<file path="config.mk">
export PLATFORM = asap7
export DESIGN_NAME = restador_serial
export DESIGN_NICKNAME = d
export VERILOG_FILES = /design/src/rtl/restador_serial.sv
export SDC_FILE = /design/constraint.sdc
export NUM_CORES = 1
export LEC_CHECK = 0
export BUFFER_PORTS_ARGS = -buffer_cell BUFx4_ASAP7_75t_R
export CORE_MARGIN = 2
export CORE_UTILIZATION = 40
export CORNER = WC
export DETAILED_ROUTE_END_ITERATION = 8
export HOLD_SLACK_MARGIN = 12.0
export PLACE_DENSITY = 0.59
export SYNTH_ARGS = -nofsm -noshare
export SYNTH_HDL_FRONTEND = slang
export SYNTH_SLANG_ARGS = --single-unit
</file>
<file path="constraint.sdc">
# times in ps, capacitances in fF
create_clock -name clk -period 770 [get_ports clk]
set_input_delay 192.5 -clock clk [delete_from_list [all_inputs] [get_ports clk]]
set_output_delay 192.5 -clock clk [all_outputs]
set_load 2 [all_outputs]
</file>
<file path="src/rtl/restador_serial.sv">
// restador_serial: bit-serial subtractor, d = a - b - bi (mod 2^WIDTH), LSB first.
// It processes one bit per clock. Operands are latched on an accepted start,
// and done pulses for one cycle once the final bit and the borrow-out are written.
//
// Ports
//   clk       rising-edge clock
//   reset_L   asynchronous active-low reset
//   start     begin a subtraction (only sampled in IDLE)
//   a, b      minuend / subtrahend (WIDTH bits)
//   bi        borrow-in
//   busy      high in RUN and DONE
//   done      one-cycle pulse, d/bo valid
//   d, bo     difference and borrow-out; held until the next accepted start
//   pwr_cnt   saturating toggle count of the serial difference bit (PwrC != 0)
module restador_serial #(
   parameter int WIDTH = 8,
   parameter int PwrC  = 0
) (
   input  logic             clk,
   input  logic             reset_L,
   input  logic             start,
   input  logic [WIDTH-1:0] a,
   input  logic [WIDTH-1:0] b,
   input  logic             bi,
   output logic             busy,
   output logic             done,
   output logic [WIDTH-1:0] d,
   output logic             bo,
   output logic [15:0]      pwr_cnt
);

   localparam int IDXW = $clog2(WIDTH) + 1;

   typedef enum logic [1:0] {IDLE, RUN, DONE} state_t;

   state_t            state, state_nx;
   logic [WIDTH-1:0]  a_sh, b_sh;   // latched operands, shifted right each RUN edge
   logic              br;
   logic [IDXW-1:0]   idx;
   logic              diff_bit, br_nx, last_bit;
   logic              accept, run_en;

   assign diff_bit = a_sh[0] ^ b_sh[0] ^ br;
   assign br_nx    = (~a_sh[0] & b_sh[0]) | (~(a_sh[0] ^ b_sh[0]) & br);
   assign last_bit = (idx == IDXW'(WIDTH - 1));

   always_ff @(posedge clk or negedge reset_L) begin
      if (!reset_L) state <= IDLE;
      else          state <= state_nx;
   end

   always_comb begin
      state_nx = state;
      busy     = 1'b0;
      done     = 1'b0;
      accept   = 1'b0;
      run_en   = 1'b0;
      case (state)
         IDLE: begin
            if (start) begin
               accept   = 1'b1;
               state_nx = RUN;
            end
         end
         RUN: begin
            busy   = 1'b1;
            run_en = 1'b1;
            if (last_bit) state_nx = DONE;
         end
         DONE: begin
            busy     = 1'b1;
            done     = 1'b1;
            state_nx = IDLE;
         end
         default: state_nx = IDLE;
      endcase
   end

   always_ff @(posedge clk or negedge reset_L) begin
      if (!reset_L) begin
         a_sh <= '0;
         b_sh <= '0;
         br   <= 1'b0;
         idx  <= '0;
         d    <= '0;
         bo   <= 1'b0;
      end else if (accept) begin
         a_sh <= a;
         b_sh <= b;
         br   <= bi;
         idx  <= '0;
      end else if (run_en) begin
         a_sh <= a_sh >> 1;
         b_sh <= b_sh >> 1;
         br   <= br_nx;
         idx  <= idx + 1'b1;
         // Only the bit currently being produced is written; the rest of d holds.
         for (int j = 0; j < WIDTH; j++)
            if (idx == IDXW'(j)) d[j] <= diff_bit;
         if (last_bit) bo <= br_nx;
      end
   end

   generate
      if (PwrC != 0) begin : g_pwr
         logic prev_bit;
         // prev_bit is cleared on accept, so a leading 1 counts as a toggle.
         always_ff @(posedge clk or negedge reset_L) begin
            if (!reset_L) begin
               prev_bit <= 1'b0;
               pwr_cnt  <= '0;
            end else if (accept) begin
               prev_bit <= 1'b0;
            end else if (run_en) begin
               prev_bit <= diff_bit;
               if ((diff_bit != prev_bit) && (pwr_cnt != 16'hFFFF))
                  pwr_cnt <= pwr_cnt + 16'd1;
            end
         end
      end else begin : g_no_pwr
         assign pwr_cnt = '0;
      end
   endgenerate

endmodule

</file>
==> run_results.csv, run 1 <==
group,metric,value,unit
drt,detail_route.wirelength.m2,189,um
sta,rsz_0062_raised_after_global_routing,"no",
clock_tree,cts-hold-fix-buffers,0,
global_routing,globalRoutem4Util,2.52,%
power_and_ir_drop,p_leak,284,nW
drt,antenna_left,0,
sta,clock-skew-final,7.57,ps
clock_tree,clock_path_buffers,2,
drt,detail_route.vias_per_cell,5.58,
global_routing,globalRoute.totalOverflow,0,
floorplanning,die_y,12.1,um
clock_tree,clock_latency,75,ps
synth,synth-compound-area-share,21.3,%
setup_path,start_kind,"flip-flop",
place,detailedPlacementHpwl,387,um
floorplanning,start_util,41.8,%
floorplanning,boundaryPins,47,
sta,final_hold_viol_count,0,
clock_tree,cts_resized,0,
place,placed_cells_incl_taps,306,
setup_path,worst_ep_required_time,578,ps
drt,detail_route.first_pass.iterations,2,
synth,synth_simple_gate_area_share,16.7,%
drt,dr_wl_m3,230,um
global_routing,globalRouteTotalUtil,4.27,%
clock_tree,cts_made_buffers,5,
sta,timing.slew.headroom,32.3,%
sta,fin_tns_setup,0,ps
floorplanning,core_area,63.0,um2
synth,synth_xor_area_share,0,%
drt,first_iter_violations,62,
run_status,outcome,"complete, no violations",
synth,postSynthRegisterBits,32,
sta,setup-violations-final,0,
sta,fmax,1770,MHz
clock_tree,clk_pin_slew,45,ps
layout,syn_to_final_growth,20.7,%
flow_run,drv.max_cap_violation_count,0,
layout,final_stage_net_count,276,
clock_tree,root_buffer_master,"BUFx2_ASAP7_75t_R",
global_routing,groute.layer.m3.usage,8.06,%
hold_path,hp-class,"flip-flop to flip-flop",
layout,utilization_after_layout,50.4,%
global_routing,wire_length_of_the_first_global_routing_pass,819,um
place,last_weighted_congestion_value_of_the_routability_driven_placer,0.522,
sta,tightestPinTransition,217,ps
synth,post_synth.cell_area_avg,0.133,um2
global_routing,use_m2,8.80,%
clock_tree,cts_tree,"built",
sta,report.final.slew_viol_count,0,
synth,ys_types,29,
global_routing,grt_start_max_net_pins,33,
floorplanning,core.rowCount,29,
global_routing,grt_pass1_vias,1669,
floorplanning,die_w,12.1,um
layout,finish.cell_count_without_fillers,314,
power_and_ir_drop,p_per_area,6980,nW/um2
floorplanning,die_area,147,um2
drt,routedWlPerCell,1.61,um
setup_path,criticalPathCategory,"flip-flop to output port",
synth,ys_seq_area_share,46.1,%
layout,layout-drive-gt1-share,24.6,%
clock_tree,post-cts-setup-buffers,0,
drt,detail_route.drc_violations,0,
setup_path,critPathArrivalTime,371,ps
synth,synthesis.yosys.warnings,1,
layout,antenna-diode-count,0,
clock_tree,clock-sinks,32,
place,port_buffers,30,
sta,layout_min_cycle_time,564,ps
synth,synthesis.area,26.3,um2
global_routing,gr-max-usage-layer,"M2",
drt,via_count,1753,
drt,route.m4.wl,57,um
synth,main_combinational_cell_family_by_area_after_synthesis,"compound AO/OA/AOI/OAI gates",
setup_path,cp-end-kind,"output port",
clock_tree,h-tree-depth,2,
setup_path,worst-path-max-fanout,12,
power_and_ir_drop,power.ir.vdd_worst,1.52,mV
synth,synth-adder-area-share,0.776,%
drt,routed_wl,504,um
synth,synth_cells,198,
sta,fin_crit_sh,73.2,%
layout,top_library_cells_by_usage_in_the_layout_fill_and_taps_aside,"32 x INVx1_ASAP7_75t_R, 32 x DFFASRHQNx1_ASAP7_75t_R, 32 x TIEHIx1_ASAP7_75t_R, 30 x BUFx4_ASAP7_75t_R, 19 x AO21x1_ASAP7_75t_R",
## layer usage
| metal | vias up | part of all wire [%] |
|---|---|---|
| M1 | 691 | - |
| M2 | 932 | 38 |
| M3 | 101 | 46 |
| M4 | 29 | 11 |
| M5 | 0 | 5.4 |
| M6 | 0 | 0 |
| M7 | - | 0 |
## layout make-up
cell class                 count  area [um2]
multi-input combinational     99        10.2
fill                         371        31.2
clock buffer                   8       0.685
tie                           48        2.10
timing repair buffer          35        3.43
tap                           58        1.69
sequential                    32        12.1
inverter                      34        1.53
## synthesized netlist by cell type, drive strengths merged
library cell | n | area (um2)
AO21 | 20 | 1.76
AOI21 | 1 | 0.117
AND2 | 7 | 0.612
NAND2 | 4 | 0.350
OAI21 | 4 | 0.467
OR4 | 1 | 0.102
AND3 | 16 | 1.40
TIELO | 1 | 0.0437
NOR3 | 1 | 0.160
OR2 | 3 | 0.350
AND4 | 1 | 0.102
OA21 | 6 | 0.612
AOI22 | 14 | 2.04
OA211 | 1 | 0.117
NOR2 | 7 | 0.612
OR3 | 8 | 0.700
AO22 | 1 | 0.131
FA | 1 | 0.204
TIEHI | 1 | 0.0437
INV | 34 | 1.53
BUF | 31 | 2.38
AO32 | 3 | 0.350
DFFASRHQN | 32 | 12.1
## cell families after synthesis
family / count (synthesis)
simple gates: 48
flops: 32
fa+ha+maj: 1
compound gates: 50
other cells: 2
buf+inv: 65
## per-stage QoR
step | cell area (um2) | total power, mW | setup WS [ps] | hold WS [ps]
final | 31.8 | 0.222 | 206 | 81.7
after global routing | 31.8 | 0.233 | 185 | 86.6
after CTS | 31.8 | 0.224 | 200 | 82.7
after detailed placement | 31.1 | 0.201 | 270 | 83.5
after global placement | 31.1 | 0.201 | 272 | 83.0
after floorplan | 28.3 | 0.182 | 325 | 80.1
## critical path, stage by stage (launching register included)
cell and delay (ps):
DFFASRHQNx1_ASAP7_75t_R 99, INVx1_ASAP7_75t_R 72, NOR2x1_ASAP7_75t_R 41, OR2x2_ASAP7_75t_R 42
BUFx4_ASAP7_75t_R 42
## state kept, by name, indices dropped and copies added, names as in the netlist
signal  flops
a_sh        8
b_sh        8
bo          1
br          1
d           8
idx         4
state       2
## final timing paths
check,cells after the start,slack [ps],from,to
min reg2reg,1,82,br$_DFFE_PN0P_,br$_DFFE_PN0P_
min in group asynchronous,1,130,reset_L,a_sh[5]$_DFFE_PN0P_
max,4,206,state[0]$_DFFE_PN0P_,busy
max in group asynchronous,1,598,reset_L,a_sh[7]$_DFFE_PN0P_
max reg2reg,4,276,state[1]$_DFFE_PN0P_,a_sh[3]$_DFFE_PN0P_
min,1,82,br$_DFFE_PN0P_,br$_DFFE_PN0P_
## power by group
| part | internal (mW) | switching (mW) |
|---|---|---|
| logic | 0.0609 | 0.0603 |
| registers | 0.0639 | 0.0136 |
| clock network | 0.0105 | 0.0122 |
Note: power is estimated with default switching activity, not from simulation.
==> inputs of run 2 (changes only) <==
clock period = 530 ps   (was 770 ps; I/O delays follow)
==> run_results.csv, run 2 (same netlist as run 1, synthesis figures left out) <==
group,metric,value,unit
drt,detail_route.vias_per_cell,5.61,
global_routing,grt_start_max_net_pins,33,
sta,clock-skew-final,8.95,ps
setup_path,worst-path-max-fanout,13,
sta,fin_tns_setup,0,ps
floorplanning,die_area,147,um2
floorplanning,die_w,12.1,um
layout,fillCellCount,376,
place,detailedPlacementHpwl,392,um
floorplanning,die_y,12.1,um
layout,multi_input_comb_area,10.2,um2
layout,final_stage_net_count,276,
setup_path,start_kind,"flip-flop",
drt,routed_wl,505,um
clock_tree,root_buffer_master,"BUFx2_ASAP7_75t_R",
setup_path,critPathArrivalTime,349,ps
drt,first_iter_violations,55,
drt,via_count,1760,
power_and_ir_drop,power.ir.vdd_worst,2.02,mV
global_routing,globalRouteTotalUtil,4.26,%
layout,top_library_cells_by_usage_in_the_layout_fill_and_taps_aside,"32 x DFFASRHQNx1_ASAP7_75t_R, 32 x TIEHIx1_ASAP7_75t_R, 31 x INVx1_ASAP7_75t_R, 30 x BUFx4_ASAP7_75t_R, 19 x AO21x1_ASAP7_75t_R",
clock_tree,h-tree-depth,2,
clock_tree,clock-sinks,32,
drt,route.m4.wl,54,um
sta,fin_crit_sh,90.8,%
layout,layout-drive-gt1-share,25.0,%
clock_tree,cts_resized,0,
layout,register_area,12.1,um2
sta,setup-violations-final,0,
global_routing,wire_length_of_the_first_global_routing_pass,816,um
sta,timing.slew.headroom,15.5,%
clock_tree,cts_tree,"built",
drt,antenna_left,0,
setup_path,worst_ep_required_time,398,ps
place,port_buffers,30,
drt,detail_route.wirelength.m2,195,um
setup_path,cp-end-kind,"output port",
floorplanning,start_util,41.8,%
global_routing,globalRoute.totalOverflow,0,
clock_tree,clk_pin_slew,51,ps
setup_path,criticalPathCategory,"flip-flop to output port",
power_and_ir_drop,p_per_area,10100,nW/um2
drt,routedWlPerCell,1.61,um
layout,top_regs,"a_sh: 8 flops, b_sh: 8 flops, d: 8 flops",
sta,final_hold_viol_count,0,
layout,syn_to_final_growth,20.9,%
global_routing,grt_pass1_vias,1622,
layout,antenna-diode-count,0,
floorplanning,boundaryPins,47,
sta,fmax,2080,MHz
hold_path,hp-class,"primary input to async pin",
power_and_ir_drop,p_leak,287,nW
floorplanning,core.rowCount,29,
sta,report.final.slew_viol_count,0,
flow_run,drv.max_cap_violation_count,0,
clock_tree,cts_made_buffers,5,
sta,tightestPinTransition,271,ps
clock_tree,post-cts-setup-buffers,0,
clock_tree,cts-hold-fix-buffers,0,
run_status,outcome,"complete, no violations",
floorplanning,core_area,63.0,um2
drt,detail_route.first_pass.iterations,2,
drt,detail_route.drc_violations,0,
clock_tree,clock_path_buffers,2,
sta,hold-worst-slack,64.7,ps
sta,rsz_0062_raised_after_global_routing,"no",
drt,dr_wl_m3,226,um
sta,layout_min_cycle_time,481,ps
clock_tree,clock_latency,78,ps
place,last_weighted_congestion_value_of_the_routability_driven_placer,0.553,
==> run 2: worst paths after layout <==
path                                      start             endpoint  slack [ps]  depth (start not counted)
min in group clk            a_sh[6]$_DFFE_PN0P_  a_sh[6]$_DFFE_PN0P_          82                          1
setup reg to reg                 br$_DFFE_PN0P_     d[1]$_DFFE_PN0P_          73                          4
hold / removal                          reset_L  a_sh[3]$_DFFE_PN0P_          65                          1
max in group asynchronous               reset_L     d[1]$_DFFE_PN0P_         425                          1
hold reg to reg             a_sh[6]$_DFFE_PN0P_  a_sh[6]$_DFFE_PN0P_          82                          1
setup / recovery           state[0]$_DFFE_PN0P_                 busy          49                          4
==> run 2: cell type report <==
class                      count  share of cell area [%]
clock buffer                   6                    1.79
clock inverter                 2                   0.504
inverter                      34                    4.86
multi-input combinational     99                    32.0
sequential                    32                    38.1
tap                           58                    5.31
tie                           48                    6.60
timing repair buffer          35                    10.8
==> run 2: per-stage QoR <==
stage | std cells | worst slack [ps] | instance area, um2 | util, % | total power, mW
6_report | 314 | 48.9 | 31.8 | 50.5 | 0.323
4_1_cts | 314 | 8.62 | 31.8 | 50.5 | 0.325
5_1_grt | 314 | 29.2 | 31.8 | 50.5 | 0.338
3_3_place_gp | 306 | 88.6 | 31.1 | 49.3 | 0.289
3_5_place_dp | 306 | 81.6 | 31.1 | 49.3 | 0.290
2_1_floorplan | 244 | 134 | 28.3 | - | 0.264
==> run 2: per-layer routing <==
layer / up-vias / part of all wire (%) / global-route usage, %
M1: 691 / - / -
M2: 933 / 39 / 9.20
M3: 104 / 45 / 7.49
M4: 32 / 11 / 2.31
M5: 0 / 5.5 / 2.04
M6: 0 / 0 / 0
M7: - / 0 / 0
==> run 2: power breakdown <==
part | internal (mW) | leakage, nW | switching, mW
Sequential | 0.0927 | 75.5 | 0.0201
Combinational | 0.0864 | 200 | 0.0875
Clock | 0.0151 | 11.4 | 0.0205
==> run 2: worst max-delay path: stages, from the launching register on <==
cell,delay [ps]
DFFASRHQNx1_ASAP7_75t_R,107
INVx2_ASAP7_75t_R,50
AND2x2_ASAP7_75t_R,51
OR2x2_ASAP7_75t_R,30
BUFx4_ASAP7_75t_R,35
==> inputs of run 3 (changes only) <==
CTS_BUF_LIST = BUFx16f_ASAP7_75t_R   (was not set)
clock period = 560 ps   (was 530 ps; I/O delays follow)
==> run_results.csv, run 3 (same netlist as run 1, synthesis figures left out) <==
group,metric,value,unit
setup_path,worst-path-max-fanout,8,
layout,fillCellCount,367,
sta,fin_crit_sh,82.0,%
place,placed_cells_incl_taps,306,
place,last_weighted_congestion_value_of_the_routability_driven_placer,0.531,
layout,top_regs,"a_sh: 8 flops, b_sh: 8 flops, d: 8 flops",
global_routing,globalRoute.totalOverflow,0,
clock_tree,cts_made_buffers,5,
setup_path,criticalPathCategory,"flip-flop to output port",
layout,layout-drive-gt1-share,23.8,%
place,detailedPlacementHpwl,384,um
setup_path,worst_ep_required_time,420,ps
clock_tree,root_buffer_master,"BUFx16f_ASAP7_75t_R",
sta,rsz_0062_raised_after_global_routing,"no",
clock_tree,clock-sinks,32,
layout,utilization_after_layout,52.1,%
setup_path,cp-end-kind,"output port",
floorplanning,core_area,63.0,um2
sta,clock-skew-final,3.33,ps
place,placed_area,31.1,um2
global_routing,grt_pass1_vias,1704,
floorplanning,die_w,12.1,um
clock_tree,clk_pin_slew,14,ps
drt,detail_route.drc_violations,0,
floorplanning,die_area,147,um2
floorplanning,boundaryPins,47,
layout,syn_to_final_growth,24.7,%
power_and_ir_drop,p_per_area,10500,nW/um2
drt,antenna_left,0,
layout,top_library_cells_by_usage_in_the_layout_fill_and_taps_aside,"34 x INVx1_ASAP7_75t_R, 32 x DFFASRHQNx1_ASAP7_75t_R, 32 x TIEHIx1_ASAP7_75t_R, 30 x BUFx4_ASAP7_75t_R, 19 x AO21x1_ASAP7_75t_R",
layout,final_area,32.8,um2
setup_path,regToRegStartpoint,"br$_DFFE_PN0P_",
drt,via_count,1754,
setup_path,regToRegSetupSlack,111,ps
drt,routedWlPerCell,1.60,um
sta,tightestPinTransition,268,ps
sta,report.final.slew_viol_count,0,
sta,timing.slew.headroom,16.2,%
setup_path,start_kind,"flip-flop",
drt,first_iter_violations,46,
sta,fin_tns_setup,0,ps
drt,routed_wl,503,um
layout,layout_commonest_cell,"INVx1_ASAP7_75t_R",
hold_path,hp-class,"flip-flop to flip-flop",
clock_tree,cts_resized,0,
clock_tree,post-cts-setup-buffers,0,
layout,final_stage_net_count,276,
flow_run,drv.max_cap_violation_count,0,
power_and_ir_drop,power.ir.vdd_worst,2.71,mV
floorplanning,start_util,41.8,%
power_and_ir_drop,finalPower,343,uW
clock_tree,cts_tree,"built",
run_status,outcome,"complete, no violations",
global_routing,grt_start_max_net_pins,33,
place,port_buffers,30,
drt,detail_route.first_pass.iterations,2,
power_and_ir_drop,p_leak,312,nW
floorplanning,die_y,12.1,um
layout,antenna-diode-count,0,
setup_path,critPathArrivalTime,319,ps
global_routing,wire_length_of_the_first_global_routing_pass,822,um
sta,final_hold_viol_count,0,
sta,fmax,2180,MHz
layout,finish.cell_count_without_fillers,314,
global_routing,globalRouteTotalUtil,4.26,%
clock_tree,clock_latency,55,ps
clock_tree,h-tree-depth,2,
setup_path,crit_path_start,"state[0]$_DFFE_PN0P_",
drt,detail_route.vias_per_cell,5.59,
sta,layout_min_cycle_time,459,ps
hold_path,hold_path.startpoint,"a_sh[6]$_DFFE_PN0P_",
floorplanning,core.rowCount,29,
sta,setup-violations-final,0,
clock_tree,cts-hold-fix-buffers,0,
clock_tree,clock_path_buffers,2,
run 3: where the power goes:
part / internal, mW / leakage, nW / switching [mW]
sequential: 0.0887 / 75.5 / 0.0188
clock: 0.0489 / 36.8 / 0.0220
combinational: 0.0820 / 199 / 0.0827
total: 0.220 / 312 / 0.124
run 3: metal layers:
metal  vias up  GRT usage [%]  routed length (um)
M3          87           7.47                 217
M7           -              0                   0
M1         691              -                   -
M5           0           2.12                  28
M6           0              0                   0
M2         944           9.18                 200
M4          32           2.31                  55
run 3: through the flow:
stage	worst slack (ps)	hold slack, ps
3_3_place_gp	120	82.7
6_report	101	83.3
3_5_place_dp	113	83.4
5_1_grt	85.3	86.3
2_1_floorplan	164	80.1
4_1_cts	99.7	83.8
run 3: area by class of cell:
| type | instances | area (um2) | share of cell area [%] |
|---|---|---|---|
| tie | 48 | 2.10 | 6.40 |
| clock inverter | 3 | 0.146 | 0.444 |
| inverter | 34 | 1.53 | 4.66 |
| timing repair buffer | 35 | 3.43 | 10.4 |
| clock buffer | 5 | 1.60 | 4.89 |
| tap | 58 | 1.69 | 5.15 |
| multi-input combinational | 99 | 10.2 | 31.1 |
| sequential | 32 | 12.1 | 37.0 |
run 3: worst paths after layout:
| check | cells after the start | endpoint |
|---|---|---|
| max | 4 | busy |
| max reg2reg | 4 | d[2]$_DFFE_PN0P_ |
| min reg2reg | 1 | a_sh[6]$_DFFE_PN0P_ |
| max in group asynchronous | 1 | d[3]$_DFFE_PN0P_ |
| min in group asynchronous | 1 | a_sh[2]$_DFFE_PN0P_ |
| min | 1 | a_sh[6]$_DFFE_PN0P_ |
run 3: critical path, cell delays in order (launching register included):
cell and delay, ps:
DFFASRHQNx1_ASAP7_75t_R 90, INVx1_ASAP7_75t_R 55, AND2x2_ASAP7_75t_R 53, OR2x2_ASAP7_75t_R 30
BUFx4_ASAP7_75t_R 35
